===== src/rtl/data_memory_access.sv =====
// MEM-stage load/store sequencer: alignment check, byte-lane steering and a
// ready handshake with timeout toward a word-addressed data memory.
module data_memory_access #(
   parameter int TIMEOUT = 16
) (
   input  logic        clk_in,
   input  logic        reset_in,
   input  logic        start_in,
   input  logic        write_in,
   input  logic [31:0] addr_in,
   input  logic [1:0]  size_in,
   input  logic [31:0] wdata_in,
   output logic [31:0] mem_addr_out,
   output logic        mem_read_out,
   output logic        mem_write_out,
   output logic [3:0]  mem_byte_en_out,
   output logic [31:0] mem_wdata_out,
   input  logic [31:0] mem_rdata_in,
   input  logic        mem_ready_in,
   output logic        busy_out,
   output logic        done_out,
   output logic [31:0] rdata_out,
   output logic [1:0]  size_out,
   output logic        misaligned_out,
   output logic        timeout_out
);

   localparam int CW = (TIMEOUT > 1) ? $clog2(TIMEOUT) : 1;
   localparam logic [CW-1:0] LAST = CW'(TIMEOUT - 1);

   typedef enum logic [1:0] {IDLE, ACCESS, DONE, FAULT} state_t;

   state_t        state_q, state_d;
   logic [CW-1:0] cnt_q, cnt_d;
   logic          write_q;
   logic [31:0]   addr_q;
   logic [1:0]    size_q;
   logic [31:0]   wdata_q;
   logic [3:0]    be_q;
   logic [31:0]   rdata_q;
   logic [1:0]    size_out_q;
   logic          to_q;

   logic          aligned;
   logic [3:0]    be_calc;
   logic [31:0]   wdata_calc;
   logic [31:0]   rd_shift;
   logic [31:0]   rd_masked;

   // Request decode on the incoming (not yet captured) request
   always_comb begin
      aligned    = 1'b1;
      be_calc    = 4'b1111;
      wdata_calc = wdata_in;
      case (size_in)
         2'b00: begin
            be_calc    = 4'b0001 << addr_in[1:0];
            wdata_calc = {4{wdata_in[7:0]}};
         end
         2'b01: begin
            aligned    = ~addr_in[0];
            be_calc    = addr_in[1] ? 4'b1100 : 4'b0011;
            wdata_calc = {2{wdata_in[15:0]}};
         end
         default: aligned = (addr_in[1:0] == 2'b00);
      endcase
   end

   always_comb begin
      rd_shift  = mem_rdata_in >> {addr_q[1:0], 3'b000};
      rd_masked = rd_shift;
      case (size_q)
         2'b00:   rd_masked = {24'd0, rd_shift[7:0]};
         2'b01:   rd_masked = {16'd0, rd_shift[15:0]};
         default: rd_masked = rd_shift;
      endcase
   end

   always_ff @(posedge clk_in) begin
      if (reset_in) begin
         state_q <= IDLE;
         cnt_q   <= '0;
      end else begin
         state_q <= state_d;
         cnt_q   <= cnt_d;
      end
   end

   always_comb begin
      state_d = state_q;
      cnt_d   = cnt_q;
      case (state_q)
         IDLE: begin
            if (start_in) begin
               cnt_d   = '0;
               state_d = aligned ? ACCESS : FAULT;
            end
         end
         ACCESS: begin
            if (mem_ready_in)      state_d = DONE;
            else if (cnt_q == LAST) state_d = FAULT;
            else                    cnt_d = cnt_q + CW'(1);
         end
         default: state_d = IDLE;
      endcase
   end

   // Captured request, load result and fault cause
   always_ff @(posedge clk_in) begin
      if (reset_in) begin
         write_q    <= 1'b0;
         addr_q     <= '0;
         size_q     <= '0;
         wdata_q    <= '0;
         be_q       <= '0;
         rdata_q    <= '0;
         size_out_q <= '0;
         to_q       <= 1'b0;
      end else begin
         case (state_q)
            IDLE: begin
               if (start_in) begin
                  write_q <= write_in;
                  addr_q  <= addr_in;
                  size_q  <= size_in;
                  wdata_q <= wdata_calc;
                  be_q    <= be_calc;
                  if (!aligned) begin
                     rdata_q    <= '0;
                     size_out_q <= size_in;
                     to_q       <= 1'b0;
                  end
               end
            end
            ACCESS: begin
               if (mem_ready_in) begin
                  rdata_q    <= write_q ? 32'd0 : rd_masked;
                  size_out_q <= size_q;
               end else if (cnt_q == LAST) begin
                  rdata_q    <= '0;
                  size_out_q <= size_q;
                  to_q       <= 1'b1;
               end
            end
            FAULT:   to_q <= 1'b0;
            default: ;
         endcase
      end
   end

   always_comb begin
      busy_out       = (state_q != IDLE);
      done_out       = (state_q == DONE) || (state_q == FAULT);
      mem_read_out   = (state_q == ACCESS) && !write_q;
      mem_write_out  = (state_q == ACCESS) && write_q;
      misaligned_out = (state_q == FAULT) && !to_q;
      timeout_out    = (state_q == FAULT) && to_q;
   end

   assign mem_addr_out    = {addr_q[31:2], 2'b00};
   assign mem_byte_en_out = be_q;
   assign mem_wdata_out   = wdata_q;
   assign rdata_out       = rdata_q;
   assign size_out        = size_out_q;

endmodule


===== config.mk =====
export PLATFORM = ihp-sg13g2
export DESIGN_NAME = data_memory_access
export DESIGN_NICKNAME = d
export VERILOG_FILES = /design/src/rtl/data_memory_access.sv
export SDC_FILE = /design/constraint.sdc
export NUM_CORES = 1
export LEC_CHECK = 0
export ABC_AREA = 1
export ABC_CLOCK_PERIOD_IN_PS = 2300
export BUFFER_PORTS_ARGS = -buffer_cell sg13g2_buf_2
export CAP_MARGIN = 30
export CORE_ASPECT_RATIO = 1.2
export CORE_MARGIN = 30
export CORE_UTILIZATION = 50
export DETAILED_ROUTE_END_ITERATION = 8
export GPL_TIMING_DRIVEN = 0
export PLACE_DENSITY = 0.77
export RECOVER_POWER = 100
export SLEW_MARGIN = 20
export SYNTH_ARGS = -nofsm -noshare
export SYNTH_HDL_FRONTEND = slang
export SYNTH_SLANG_ARGS = --single-unit

===== constraint.sdc =====
create_clock -name clk_in -period 2.3 [get_ports clk_in]
set_input_delay 0.115 -clock clk_in [delete_from_list [all_inputs] [get_ports clk_in]]
set_output_delay 0.115 -clock clk_in [all_outputs]
set_load 0.01 [all_outputs]

======== Yosys cells after proc, flatten, opt, wreduce, memory -nomap -nowiden ========
Cells that the tools add are included.
word-level totals
  flip-flop bits (word level) ............. 112
  latch bits .............................. 0
  bits in writable memories ............... 0
  bits in read-only memories .............. 0
  output and inout port bits .............. 108
  word-level logic and storage cells ...... 75
  memories ................................ 0
cells by class
  add/subtract/negate cells ............... 1
  multipliers ............................. 0
  divide/modulo/power cells ............... 0
  magnitude comparators ................... 0
  eq/ne operators ......................... 12
  shifts and indexed selects .............. 2
  mux-type cells .......................... 30
  bitwise gates (word level) .............. 1
  reductions and logical operators ........ 19
operators by type and width
  kind                 number
  $pmux 32 s2          3
  $mux 32              5
  $shr 32x5->32        1
  $mux 2               8
  $mux 4               4
  $pmux 4 s2           2
  $ne 2x2->1 const B   5
  $logic_not 2->1      4
  $pmux 2 s2           2
  $reduce_and 4->1     2
  $eq 2x1->1 const B   3
  $reduce_and 5->1     1
  $add 4x1->4 const B  1
  $eq 2x2->1 const B   2
  $eq 4x4->1 const B   1
  $logic_and 1x1->1    4
  $mux 1               4
  $reduce_and 2->1     2
  $reduce_bool 2->1    2
  $shl 1x2->4 const A  1
  $ne 3x3->1 const B   1
  $pmux 1 s3           1
  $reduce_bool 3->1    1
  $logic_not 1->1      2
  other kinds (3)      3

======== Depth between registers and ports, before layout ========
Gate-level depths: netlist (run 1).
  depth after elaboration ................. 5
  mapped depth ............................ 10
  gate-level depth less buffers ........... 9

======== Least setup slack after synthesis (run 1) ========
OpenSTA, ideal clock, no wires.
  path kind ............................... register to register
  from .................................... register state_q[1]
  to ...................................... register rdata_q[8] (netlist: rdata_out[8])
  setup time .............................. 128 ps
  arrival ................................. 956 ps
  required time ........................... 2172 ps
  setup slack ............................. 1216 ps
  cell stages (with the launch flop) ...... 8
  cells stage by stage .................... dfrbpq_1 > inv_4 > nand2_2 > nor3_2 > and2_1 > buf_8 > nand2_2 > a21oi_2
on the way
  cells in the longest elaborated chain, start to end .. 3
RTL lines
  what                                           line  RTL
  start, declared                                33    state_t state_q, state_d;
  start signal, assigned                         84    state_q <= state_d;
  $eq 2x1->1 or $logic_not 2->1 (tied branches)  120   case (state_q)
  $ne 3x3->1 (no line) (tied with other cells)   n/a
  $reduce_and 4->1 (no line)                     n/a
  end signal, assigned                           137   rdata_q <= write_q ? 32'd0 : rd_masked;
  end, declared                                  40    logic [31:0] rdata_q;
Parallel ways exist; a longest one is shown, timed or not.
A chain may end at the register's enable or synchronous reset.

======== Final worst setup path (run 1) ========
  from .................................... register state_q[1]
  to ...................................... register rdata_q[25] (netlist: rdata_out[25])
The elaborated chain is that of the path after synthesis.

==> metrics.txt, run 1 <==
# TYPE chip_impl_metric gauge
chip_impl_metric{name="worst_slew_margin_rel",unit="%"} 70.80
chip_impl_info{name="run_status",value="complete, but fails checks"} 1
chip_impl_metric{name="cts_sinks",unit=""} 112
chip_impl_metric{name="floorplan.initialDensity",unit="%"} 51.25
chip_impl_metric{name="post_drt_wl_per_cell",unit="µm"} 29.28
chip_impl_metric{name="antenna_found_initial",unit=""} 0
chip_impl_metric{name="place_congestion",unit=""} 0.5916
chip_impl_metric{name="first_global_vias",unit=""} 5995
chip_impl_metric{name="detail_route.wirelength.metal2",unit="µm"} 16210
chip_impl_metric{name="synthCells",unit=""} 675
chip_impl_metric{name="synth_cell_types",unit=""} 31
chip_impl_metric{name="fin_crit",unit="ns"} 1.997
chip_impl_metric{name="i_o_pin_total",unit=""} 211
chip_impl_metric{name="powerDensity",unit="nW/µm²"} 356.3
chip_impl_info{name="tritoncts",value="done"} 1
chip_impl_metric{name="post-route-drc-count",unit=""} 0
chip_impl_metric{name="cp_data_required_time",unit="ns"} 2.47
chip_impl_info{name="critPathMostFrequentCell",value="buf_1"} 1
chip_impl_metric{name="floorplan.die_area",unit="µm²"} 41910
chip_impl_metric{name="clkLatencyLatePin",unit="ns"} 0.30
chip_impl_metric{name="leakage_power_summed_over_all_cells",unit="nW"} 444.6
chip_impl_metric{name="synthXorXnorAreaFrac",unit="%"} 0
chip_impl_metric{name="vias_per_cell",unit=""} 5.596
chip_impl_metric{name="worst_setup_hold_path_clk_slew",unit="ns"} 0.03
chip_impl_metric{name="cts_max_path_buffers",unit=""} 2
chip_impl_metric{name="die_w",unit="µm"} 191.9
chip_impl_metric{name="worstMarginPinSlew",unit="ns"} 0.7323
chip_impl_metric{name="chipHeight",unit="µm"} 218.3
chip_impl_metric{name="report.power.total",unit="mW"} 5.187
chip_impl_metric{name="vias",unit=""} 6139
chip_impl_metric{name="setup_viol_count_final",unit=""} 0
chip_impl_info{name="crit_type",value="reg -> reg"} 1
chip_impl_info{name="cts_root_buffer",value="buf_8"} 1
chip_impl_metric{name="finalSetupTns",unit="ns"} 0
chip_impl_metric{name="cp_slowest_stage_delay",unit="ns"} 0.59
chip_impl_metric{name="numCtsBuffers",unit=""} 17
chip_impl_metric{name="dr.first_iter.drc_count",unit=""} 403
chip_impl_metric{name="power.ir.vdd_worst",unit="mV"} 5.889
chip_impl_metric{name="number_of_detailed_routing_iterations_run_before_antenna_repair",unit=""} 4
chip_impl_info{name="cp-end-kind",value="flip-flop"} 1
chip_impl_metric{name="fanout_violations",unit=""} 1
chip_impl_metric{name="timing.clock.skew",unit="ns"} 0.008121
chip_impl_metric{name="layout.core_utilization",unit="%"} 71.42
chip_impl_metric{name="synth_compound_gate_area_share",unit="%"} 20.49
chip_impl_metric{name="post-route-period-util",unit="%"} 86.83
chip_impl_metric{name="post_synth_instance_area",unit="µm²"} 10450
chip_impl_metric{name="first_pass_grt_wire_length",unit="µm"} 46580
chip_impl_metric{name="io_buffers",unit=""} 205
chip_impl_info{name="synth_comb_area_leader",value="compound AO/OA/AOI/OAI gates"} 1
chip_impl_metric{name="track_usage",unit="%"} 10.21
chip_impl_metric{name="area_growth",unit="%"} 39.36
chip_impl_metric{name="floorplan.tapcells",unit=""} 0
chip_impl_info{name="critical-path-slowest-cell",value="nor3_1"} 1
chip_impl_metric{name="place_hpwl",unit="µm"} 26160
chip_impl_metric{name="postRouteAntennaNets",unit=""} 0
chip_impl_metric{name="report.final.hold_viol_count",unit=""} 0
chip_impl_info{name="rsz0062_at_grt",value="false"} 1
chip_impl_metric{name="yosysWarningCount",unit=""} 1
chip_impl_metric{name="finalMaxSlewViolations",unit=""} 0
chip_impl_info{name="hold_path.class",value="in -> reg"} 1
chip_impl_metric{name="ys_ff_latch",unit=""} 112
chip_impl_metric{name="synth-seq-area-share",unit="%"} 52.53
chip_impl_metric{name="grt_max_degree",unit=""} 17
chip_impl_metric{name="n_fill_cell",unit=""} 1040
chip_impl_info{name="crit_path_cell_trace",value="inv_1 -> nand2_2 -> buf_1 -> nor3_1 -> buf_8 -> buf_1 -> nand4_1 -> a21oi_1"} 1
chip_impl_metric{name="drv_cap",unit=""} 0
chip_impl_metric{name="grt_overflow",unit=""} 0
chip_impl_metric{name="antenna_cells_inserted",unit=""} 0
chip_impl_metric{name="wl_metal3",unit="µm"} 13930
chip_impl_metric{name="post_route_cells_drive_above_1_share",unit="%"} 13.76
chip_impl_metric{name="multiInputGateArea",unit="µm²"} 3783
chip_impl_metric{name="num_rows",unit=""} 41
chip_impl_metric{name="cts.htree.levels",unit=""} 4
chip_impl_metric{name="crit_path_max_fanout",unit=""} 8
chip_impl_metric{name="wire_length_after_detailed_routing",unit="µm"} 32120
chip_impl_metric{name="yosys.area_share.simple",unit="%"} 16.10
chip_impl_metric{name="post_synth_mux_area_share",unit="%"} 0
chip_impl_metric{name="syn_area_per_cell",unit="µm²"} 15.47
chip_impl_metric{name="max_freq",unit="MHz"} 500.7
chip_impl_metric{name="core_area",unit="µm²"} 20380
chip_impl_metric{name="final_stage_net_count",unit=""} 1202
chip_impl_info{name="violations",value="fanout limit"} 1
chip_impl_info{name="critical_path.startpoint_type",value="flip-flop"} 1
chip_impl_metric{name="seq_area",unit="µm²"} 5487
chip_impl_metric{name="fin_hold_ws",unit="ns"} 0.01051
chip_impl_metric{name="metal4_wirelength",unit="µm"} 1977
chip_impl_metric{name="data_arrival_time_of_the_critical_path",unit="ns"} 2.16
sequential cells by signal (all words and copies together) (netlist names):
register,flops
mem_byte_en_out,4
to_q,1
rdata_out,32
size_out,2
write_q,1
addr_q,32
size_q,2
mem_wdata_out,32
cnt_q,4
state_q,2
critical path: cells and delay by family (launching register included):
| kind | cells | cell delay [ns] |
|---|---|---|
| simple gates | 3 | 0.87 |
| compound gates | 1 | 0.13 |
| flops | 1 | 0.25 |
| buf+inv | 4 | 0.61 |
final timing paths:
path / from / endpoint / cells after the start / slack (ns)
setup / recovery: state_q[1] / rdata_out[25] / 8 / 0.30
hold reg to reg: mem_wdata_out[2] / mem_wdata_out[2] / 2 / 0.29
hold / removal: wdata_in[22] / mem_wdata_out[22] / 3 / 0.01
setup reg to reg: state_q[1] / rdata_out[25] / 8 / 0.30
cell families (layout without fill, tap and decap cells):
family                 after synthesis  count (layout)
AOI/OAI and AO/OA                  227             227
and+or+nand+nor                    199             199
buffers and inverters              135             445
DFF                                112             112
other                                2             114
cell type report:
type	instances	area share (%)
flip-flops and latches	112	37.69
tie cells	114	5.684
plain buffers	78	4.799
multi-input cells	426	25.99
repair buffers	293	18.55
clock buffers	17	5.148
inverters	57	2.144
placed cells by master, fill, tap and decap left out:
cell type	n
a21o_1	2
a21oi_1	124
a21oi_2	8
a221oi_1	1
a22oi_1	14
and2_1	2
and3_1	1
buf_1	209
buf_16	16
buf_2	109
buf_4	4
buf_8	6
dfrbpq_1	112
dlygate4sd2_1	1
dlygate4sd3_1	43
inv_1	56
inv_2	1
nand2_1	94
nand2_2	4
nand2b_1	17
nand3_1	20
nand3b_1	8
nand4_1	7
nor2_1	34
nor2_2	1
nor2b_1	6
nor3_1	3
nor3_2	2
o21ai_1	78
tiehi	112
tielo	2
per-stage QoR:
step                instances  worst slack (ns)  instance area (µm²)
finish                   1097            0.3028                14560
CTS                      1097            0.3749                14900
global placement          992            0.9186                13120
global route             1097            0.1261                14560
detailed placement       1037            0.3824                13440
floorplan                 787             1.216                11260
layer usage:
layer,GRT usage (%),vias up,part of all wire (%)
Metal5,0,-,0
Metal3,15.45,283,43
Metal1,-,3051,-
Metal4,0,0,6.2
Metal2,26.52,2805,50
cell usage after synthesis, drive strengths merged:
| cell | count | area share, % |
|---|---|---|
| a21oi | 132 | 12 |
| dfrbpq | 112 | 53 |
| nand2 | 98 | 7.1 |
| o21ai | 78 | 6.8 |
| buf | 77 | 7.5 |
| inv | 57 | 3.1 |
| nor2 | 35 | 2.6 |
| nand3 | 20 | 1.7 |
| nand2b | 17 | 1.5 |
| a22oi | 14 | 1.5 |
| nand3b | 8 | 0.97 |
| nand4 | 7 | 0.73 |
| nor2b | 6 | 0.52 |
| nor3 | 5 | 0.64 |
| a21o | 2 | 0.24 |
| and2 | 2 | 0.17 |
| a221oi | 1 | 0.14 |
| and3 | 1 | 0.12 |
| dlygate4sd2 | 1 | 0.14 |
| tiehi | 1 | 0.069 |
| tielo | 1 | 0.069 |
repair_timing:
action	CTS	global route
hold buffers	43	0
hold endpoints to repair	43	0
gates resized for setup	0	0
setup buffers	0	0
power by group:
part           switching, mW  total (mW)  internal, mW
Clock                  0.536        1.58          1.04
Sequential            0.0514        2.87          2.82
Combinational          0.444       0.739         0.295
Total                   1.03        5.19          4.16
Power figures use the tool's default switching activity.
==> inputs of run 2 (changes only) <==
Settings changed: ABC_AREA 1 to 0, PLACE_DENSITY 0.77 to 0.76.
==> run 2 against run 1 <==
  * Global-route usage down 0.91 points
  * Sequential power down 2%
  * The flow still finishes with violations (fanout limit)
  * Non-clock buffer count down 11
  * Sequential share of layout area up 0.12 points
  * Highest routed layer unchanged
  * Fmax up 15%
==> metrics.txt, run 2 <==
# TYPE chip_impl_metric gauge
chip_impl_metric{name="reg2reg_slack",unit="ns"} 0.56
chip_impl_info{name="crit_type",value="reg -> reg"} 1
chip_impl_metric{name="cts_hold_buf",unit=""} 34
chip_impl_metric{name="chipHeight",unit="µm"} 218.8
chip_impl_metric{name="floorplan.initialDensity",unit="%"} 51.39
chip_impl_metric{name="dr.first_iter.drc_count",unit=""} 374
chip_impl_metric{name="cts_max_path_buffers",unit=""} 2
chip_impl_metric{name="cp_data_required_time",unit="ns"} 2.46
chip_impl_metric{name="data_arrival_time_of_the_critical_path",unit="ns"} 1.90
chip_impl_metric{name="post_drt_wl_per_cell",unit="µm"} 27.47
chip_impl_metric{name="antenna_found_initial",unit=""} 0
chip_impl_metric{name="floorplan.die_area",unit="µm²"} 42100
chip_impl_info{name="violations",value="fanout limit"} 1
chip_impl_metric{name="area_growth",unit="%"} 38.04
chip_impl_info{name="synthTopCellsByCount",value="nand2_1 (123), dfrbpq_1 (112), buf_1 (68), a21oi_1 (67), mux2_1 (48)"} 1
chip_impl_metric{name="cts_sinks",unit=""} 112
chip_impl_info{name="most-common-layout-cells",value="buf_1 (223), nand2_1 (123), dfrbpq_1 (112), tiehi (112), buf_2 (101)"} 1
chip_impl_metric{name="fin_crit",unit="ns"} 1.737
chip_impl_info{name="run_status",value="complete, but fails checks"} 1
chip_impl_metric{name="yosysWarningCount",unit=""} 1
chip_impl_metric{name="place_congestion",unit=""} 0.5905
chip_impl_metric{name="powerDensity",unit="nW/µm²"} 344.0
chip_impl_metric{name="worstMarginPinSlew",unit="ns"} 0.5813
chip_impl_metric{name="stdcell_count",unit=""} 1072
chip_impl_metric{name="max_freq",unit="MHz"} 575.8
chip_impl_metric{name="post_route_cells_drive_above_1_share",unit="%"} 11.29
chip_impl_metric{name="synth_cell_types",unit=""} 25
chip_impl_metric{name="report.final.hold_viol_count",unit=""} 0
chip_impl_info{name="rsz0062_at_grt",value="false"} 1
chip_impl_metric{name="finalInstanceArea",unit="µm²"} 14510
chip_impl_metric{name="num_rows",unit=""} 41
chip_impl_metric{name="post-route-period-util",unit="%"} 75.51
chip_impl_info{name="cp-end-kind",value="flip-flop"} 1
chip_impl_metric{name="synth-seq-area-share",unit="%"} 52.19
chip_impl_metric{name="detail_route.wirelength.metal2",unit="µm"} 15260
chip_impl_metric{name="post-route-drc-count",unit=""} 0
chip_impl_metric{name="power.ir.vdd_worst",unit="mV"} 8.372
chip_impl_metric{name="finalSetupTns",unit="ns"} 0
chip_impl_metric{name="crit_path_max_fanout",unit=""} 8
chip_impl_info{name="synthFlopType",value="dfrbpq_1"} 1
chip_impl_metric{name="syn_area_per_cell",unit="µm²"} 15.86
chip_impl_metric{name="timing.clock.skew",unit="ns"} 0.006894
chip_impl_metric{name="metal4_wirelength",unit="µm"} 1261
chip_impl_metric{name="worst_slew_margin_rel",unit="%"} 76.82
chip_impl_metric{name="track_usage",unit="%"} 9.298
chip_impl_info{name="hold_path.class",value="in -> reg"} 1
chip_impl_metric{name="first_global_vias",unit=""} 5724
chip_impl_info{name="final_common_cell",value="buf_1"} 1
chip_impl_metric{name="clkLatencyLatePin",unit="ns"} 0.30
chip_impl_metric{name="synthCells",unit=""} 663
chip_impl_metric{name="p_clk_share",unit="%"} 31.6
chip_impl_metric{name="number_of_detailed_routing_iterations_run_before_antenna_repair",unit=""} 4
chip_impl_metric{name="cts.htree.levels",unit=""} 4
chip_impl_metric{name="cts_setup_buffers",unit=""} 0
chip_impl_metric{name="ctsResizeCount",unit=""} 0
chip_impl_info{name="tritoncts",value="done"} 1
chip_impl_metric{name="place_hpwl",unit="µm"} 24020
chip_impl_info{name="synthMostInstantiatedCell",value="nand2_1"} 1
chip_impl_info{name="synth_largest_area_cell",value="dfrbpq_1"} 1
chip_impl_metric{name="power.share.switching",unit="%"} 18.22
chip_impl_metric{name="post_synth_instance_area",unit="µm²"} 10510
chip_impl_metric{name="final_stage_net_count",unit=""} 1177
chip_impl_metric{name="grt_overflow",unit=""} 0
chip_impl_metric{name="fanout_violations",unit=""} 1
chip_impl_metric{name="core_area",unit="µm²"} 20460
chip_impl_metric{name="dp.cells",unit=""} 1021
chip_impl_metric{name="grt_max_degree",unit=""} 17
chip_impl_metric{name="numCtsBuffers",unit=""} 17
chip_impl_metric{name="power_switching",unit="µW"} 909.3
chip_impl_metric{name="synth.top_cell.area_share",unit="%"} 52.19
chip_impl_metric{name="floorplan.tapcells",unit=""} 0
chip_impl_metric{name="vias_per_cell",unit=""} 5.293
chip_impl_metric{name="i_o_pin_total",unit=""} 211
chip_impl_metric{name="drv_cap",unit=""} 0
chip_impl_metric{name="p_seq_share",unit="%"} 56.3
chip_impl_metric{name="wire_length_after_detailed_routing",unit="µm"} 29450
chip_impl_metric{name="leakage_power_summed_over_all_cells",unit="nW"} 447.9
chip_impl_metric{name="die_w",unit="µm"} 192.4
chip_impl_metric{name="layout.core_utilization",unit="%"} 70.94
chip_impl_metric{name="postRouteAntennaNets",unit=""} 0
chip_impl_info{name="cts_root_buffer",value="buf_8"} 1
chip_impl_metric{name="power_report.internal_total",unit="mW"} 4.082
chip_impl_metric{name="ys_ff_latch",unit=""} 112
chip_impl_metric{name="placed_area",unit="µm²"} 13480
chip_impl_metric{name="vias",unit=""} 5674
chip_impl_info{name="yosys-top-cells-area",value="dfrbpq_1 (52%), nand2_1 (8.5%), mux2_1 (8.3%)"} 1
chip_impl_metric{name="finalMaxSlewViolations",unit=""} 0
chip_impl_metric{name="power_frac_comb",unit="%"} 12.0
chip_impl_metric{name="wl_metal3",unit="µm"} 12920
chip_impl_info{name="critical_path.startpoint_type",value="flip-flop"} 1
chip_impl_metric{name="worst_setup_hold_path_clk_slew",unit="ns"} 0.03
chip_impl_metric{name="io_buffers",unit=""} 206
chip_impl_metric{name="first_pass_grt_wire_length",unit="µm"} 42740
chip_impl_metric{name="setup_viol_count_final",unit=""} 0
chip_impl_metric{name="antenna_cells_inserted",unit=""} 0
-- run 2: changes by cell type after synthesis, sizes merged, moves of 8 or more --
cell	delta
nand2	+25
or2	+20
mux2	+48
nor3	+14
o21ai	-35
inv	-19
a21oi	-65
nor2	+8
nand3b	-8
-- run 2: stage by stage --
| step | hold slack, ns | total power, mW | worst slack [ns] |
|---|---|---|---|
| floorplan | 0.2180 | 3.155 | 1.195 |
| global placement | 0.2813 | 3.395 | 0.9611 |
| detailed placement | 0.2856 | 3.430 | 0.6514 |
| CTS | 0.003168 | 5.056 | 0.6400 |
| global route | 0.005835 | 5.152 | 0.4593 |
| finish | 0.01630 | 4.992 | 0.5632 |
-- run 2: power by group through the flow --
stage	sequential [mW]	combinational, mW	clock (mW)
floorplan	2.84	0.314	0
global placement	2.83	0.562	0
detailed placement	2.84	0.593	0
CTS	2.81	0.632	1.61
global route	2.82	0.665	1.67
finish	2.81	0.600	1.58
-- run 2: worst paths after layout --
path                   to  cells after the start         from
min reg2reg   size_out[0]                      2  size_out[0]
max reg2reg  rdata_out[7]                     10   state_q[0]
max          rdata_out[7]                     10   state_q[0]
min            addr_q[21]                      3  addr_in[21]
-- run 2: area by class of cell --
type | count | area [µm²]
clock buffers | 17 | 749.3
inverters | 38 | 206.8
flip-flops and latches | 112 | 5487
plain buffers | 80 | 615.1
fillers | 1066 | 5946
multi-input cells | 431 | 4104
repair buffers | 280 | 2522
tie cells | 114 | 827.4
-- run 2: per-layer routing --
metal / global-route usage [%] / vias up / part of all wire, %
Metal5: 0 / - / 0
Metal4: 0.3654 / 0 / 4.3
Metal3: 14.35 / 148 / 44
Metal2: 23.41 / 2587 / 52
Metal1: - / 2939 / -
-- run 2: logic make-up after synthesis --
kind of cell           after synthesis  synth area share [%]
other                                2                0.1381
AND/OR/NAND/NOR                    261                 19.95
buffers and inverters              118                 8.630
flip-flops                         112                 52.19
AO/OA/AOI/OAI                      122                 10.80
multiplexers                        48                 8.285
-- run 2: worst max-delay path, stage by stage, from the launching register on --
cell	delay (ns)
dfrbpq_1	0.18
buf_1	0.11
buf_1	0.17
nor2b_1	0.21
a21o_1	0.14
buf_1	0.11
o21ai_1	0.08
buf_1	0.14
buf_1	0.13
buf_1	0.18
o21ai_1	0.14
==> inputs of run 3 (changes only) <==
Settings changed: ABC_CLOCK_PERIOD_IN_PS 2300 to 1700.
Clock period 2.3 ns to 1.7 ns, I/O delays scaled along.
==> run 3 against run 2 <==
  * The flow still finishes with violations (fanout limit)
  * First-iteration DRC count up 5.3%
  * Clock-buffer cell count unchanged
  * Sequential share of layout area down 0.72 points
  * Global-route usage up 0.11 points
  * Clock skew about the same
  * Final cell count up 1.4%
  * Fmax up 8.8%
  * Final area up 2.0%
  * Critical path type unchanged
  * Critical endpoint unchanged
  * Largest power group unchanged
  * Highest routed layer unchanged
==> metrics.txt, run 3 (synthesized netlist as in run 2, its figures left out) <==
# TYPE chip_impl_metric gauge
chip_impl_metric{name="post_drt_wl_per_cell",unit="µm"} 27.31
chip_impl_metric{name="antenna_cells_inserted",unit=""} 0
chip_impl_info{name="violations",value="fanout limit"} 1
chip_impl_info{name="tritoncts",value="done"} 1
chip_impl_info{name="crit_type",value="reg -> reg"} 1
chip_impl_metric{name="place_congestion",unit=""} 0.5905
chip_impl_metric{name="worst_setup_hold_path_clk_slew",unit="ns"} 0.03
chip_impl_metric{name="crit_path_max_fanout",unit=""} 8
chip_impl_info{name="rsz0062_at_grt",value="false"} 1
chip_impl_metric{name="min_delay_path_depth",unit=""} 4
chip_impl_metric{name="cts_sinks",unit=""} 112
chip_impl_metric{name="worstMarginPinSlew",unit="ns"} 0.5887
chip_impl_metric{name="floorplan.die_area",unit="µm²"} 42100
chip_impl_metric{name="finalMaxSlewViolations",unit=""} 0
chip_impl_metric{name="post-route-period-util",unit="%"} 93.92
chip_impl_metric{name="core_area",unit="µm²"} 20460
chip_impl_info{name="hold_path.class",value="in -> reg"} 1
chip_impl_info{name="cts_root_buffer",value="buf_8"} 1
chip_impl_metric{name="drv_cap",unit=""} 0
chip_impl_info{name="final_common_cell",value="buf_1"} 1
chip_impl_info{name="critPathMostFrequentCell",value="buf_1"} 1
chip_impl_metric{name="multiInputGateArea",unit="µm²"} 4108
chip_impl_metric{name="worst_r2r_path_depth",unit=""} 10
chip_impl_info{name="critical_path.startpoint_type",value="flip-flop"} 1
chip_impl_metric{name="worst_slew_margin_rel",unit="%"} 76.52
chip_impl_info{name="worstHoldEndpoint",value="state_q[0]"} 1
chip_impl_metric{name="i_o_pin_total",unit=""} 211
chip_impl_metric{name="cts_max_path_buffers",unit=""} 2
chip_impl_info{name="run_status",value="complete, but fails checks"} 1
chip_impl_metric{name="area_growth",unit="%"} 40.73
chip_impl_metric{name="track_usage",unit="%"} 9.407
chip_impl_metric{name="seq_area",unit="µm²"} 5487
chip_impl_metric{name="place_hpwl",unit="µm"} 24020
chip_impl_metric{name="first_pass_grt_wire_length",unit="µm"} 43340
chip_impl_metric{name="reg2reg_slack",unit="ns"} 0.10
chip_impl_metric{name="num_rows",unit=""} 41
chip_impl_metric{name="io_buffers",unit=""} 206
chip_impl_info{name="crit_path_cell_trace",value="buf_8 -> buf_1 -> nor2b_2 -> a21o_1 -> buf_1 -> o21ai_1 -> buf_4 -> buf_1 -> buf_1 -> o21ai_1"} 1
chip_impl_info{name="regToRegStartpoint",value="state_q[0]"} 1
chip_impl_metric{name="n_fill_cell",unit=""} 1012
chip_impl_metric{name="die_w",unit="µm"} 192.4
chip_impl_metric{name="vias",unit=""} 5713
chip_impl_metric{name="data_arrival_time_of_the_critical_path",unit="ns"} 1.76
chip_impl_metric{name="number_of_detailed_routing_iterations_run_before_antenna_repair",unit=""} 5
chip_impl_info{name="most-common-layout-cells",value="buf_1 (218), nand2_1 (123), dfrbpq_1 (112), tiehi (112), buf_2 (103)"} 1
chip_impl_metric{name="finalInstanceArea",unit="µm²"} 14790
chip_impl_metric{name="cts_setup_buffers",unit=""} 0
chip_impl_metric{name="finalSetupTns",unit="ns"} 0
chip_impl_info{name="critical-path-slowest-cell",value="dfrbpq_1"} 1
chip_impl_metric{name="wire_length_after_detailed_routing",unit="µm"} 29690
chip_impl_metric{name="fin_crit",unit="ns"} 1.597
chip_impl_metric{name="grt_max_degree",unit=""} 17
chip_impl_metric{name="report.final.hold_viol_count",unit=""} 0
chip_impl_metric{name="timing.final.ws_setup",unit="ns"} 0.1034
chip_impl_metric{name="vias_per_cell",unit=""} 5.256
chip_impl_metric{name="clkLatencyLatePin",unit="ns"} 0.30
chip_impl_metric{name="numCtsBuffers",unit=""} 17
chip_impl_metric{name="cp_slowest_stage_delay",unit="ns"} 0.20
chip_impl_metric{name="timing.clock.skew",unit="ns"} 0.006755
chip_impl_metric{name="cts.htree.levels",unit=""} 4
chip_impl_metric{name="wl_metal3",unit="µm"} 12980
chip_impl_metric{name="place_ws",unit="ns"} 0.05143
chip_impl_metric{name="grt_overflow",unit=""} 0
chip_impl_metric{name="floorplan.tapcells",unit=""} 0
chip_impl_metric{name="postRouteAntennaNets",unit=""} 0
chip_impl_metric{name="powerDensity",unit="nW/µm²"} 458.6
chip_impl_metric{name="stdcell_count",unit=""} 1087
chip_impl_metric{name="max_freq",unit="MHz"} 626.3
chip_impl_metric{name="chipHeight",unit="µm"} 218.8
chip_impl_metric{name="first_global_vias",unit=""} 5806
chip_impl_metric{name="dp.cells",unit=""} 1021
chip_impl_info{name="min_from",value="mem_ready_in"} 1
chip_impl_metric{name="floorplan.initialDensity",unit="%"} 51.39
chip_impl_metric{name="cp_data_required_time",unit="ns"} 1.86
chip_impl_metric{name="post-route-drc-count",unit=""} 0
chip_impl_metric{name="metal4_wirelength",unit="µm"} 1141
chip_impl_info{name="cp-end-kind",value="flip-flop"} 1
chip_impl_metric{name="dr.first_iter.drc_count",unit=""} 394
chip_impl_metric{name="placed_area",unit="µm²"} 13480
chip_impl_metric{name="antenna_found_initial",unit=""} 0
chip_impl_metric{name="report.power.total",unit="mW"} 6.785
chip_impl_info{name="r2r-end",value="rdata_out[7]"} 1
chip_impl_metric{name="post_route_cells_drive_above_1_share",unit="%"} 11.68
chip_impl_metric{name="leakage_power_summed_over_all_cells",unit="nW"} 444.1
chip_impl_metric{name="power.ir.vdd_worst",unit="mV"} 11.36
chip_impl_metric{name="final_stage_net_count",unit=""} 1192
chip_impl_metric{name="fanout_violations",unit=""} 1
chip_impl_metric{name="detail_route.wirelength.metal2",unit="µm"} 15570
chip_impl_metric{name="setup_viol_count_final",unit=""} 0
-- run 3: worst max-delay path by stage --
| stage | from | endpoint | slack (ns) | cells past startpoint |
|---|---|---|---|---|
| 2_1_floorplan | state_q[0] | rdata_out[29] | 0.59 | 7 |
| 3_3_place_gp | state_q[1] | mem_wdata_out[19] | 0.36 | 8 |
| 3_5_place_dp | state_q[1] | mem_wdata_out[21] | 0.05 | 10 |
| 4_1_cts | state_q[1] | mem_wdata_out[21] | 0.04 | 10 |
| 5_1_grt | state_q[1] | mem_wdata_out[29] | 0.005 | 9 |
| 6_report | state_q[0] | rdata_out[7] | 0.10 | 10 |
-- run 3: timing repair --
item	4_1_cts	5_1_grt
setup endpoints to repair	0	12
gates resized for setup	0	3
hold buffers	49	0
endpoints found under the hold margin	49	0
-- run 3: through the flow --
stage	hold slack, ns	util [%]
6_report	0.06982	72.32
5_1_grt	0.05617	72.32
4_1_cts	0.04399	73.49
3_5_place_dp	0.2591	65.92
3_3_place_gp	0.2560	64.50
2_1_floorplan	0.1880	-
-- run 3: final cells by class --
type | instances | share of cell area [%]
flip-flops and latches | 112 | 37.09
repair buffers | 295 | 18.73
plain buffers | 80 | 4.366
tie cells | 114 | 5.592
multi-input cells | 431 | 27.77
inverters | 38 | 1.398
clock buffers | 17 | 5.065
-- run 3: power by group --
group	switching (mW)	total (mW)	internal, mW
logic	0.460	0.845	0.385
registers	0.0490	3.80	3.76
clock network	0.727	2.14	1.41
-- run 3: critical path, delay by kind of cell (launching register included) --
kind | cells | cell delay (ns)
buffers and inverters | 6 | 0.75
DFF | 1 | 0.20
AOI/OAI and AO/OA | 3 | 0.35
and+or+nand+nor | 1 | 0.17
-- run 3: layer usage --
layer	part of all wire (%)	GRT usage, %
Metal2	52	23.76
Metal3	44	14.46
Metal4	3.8	0.3654
Metal5	0	0
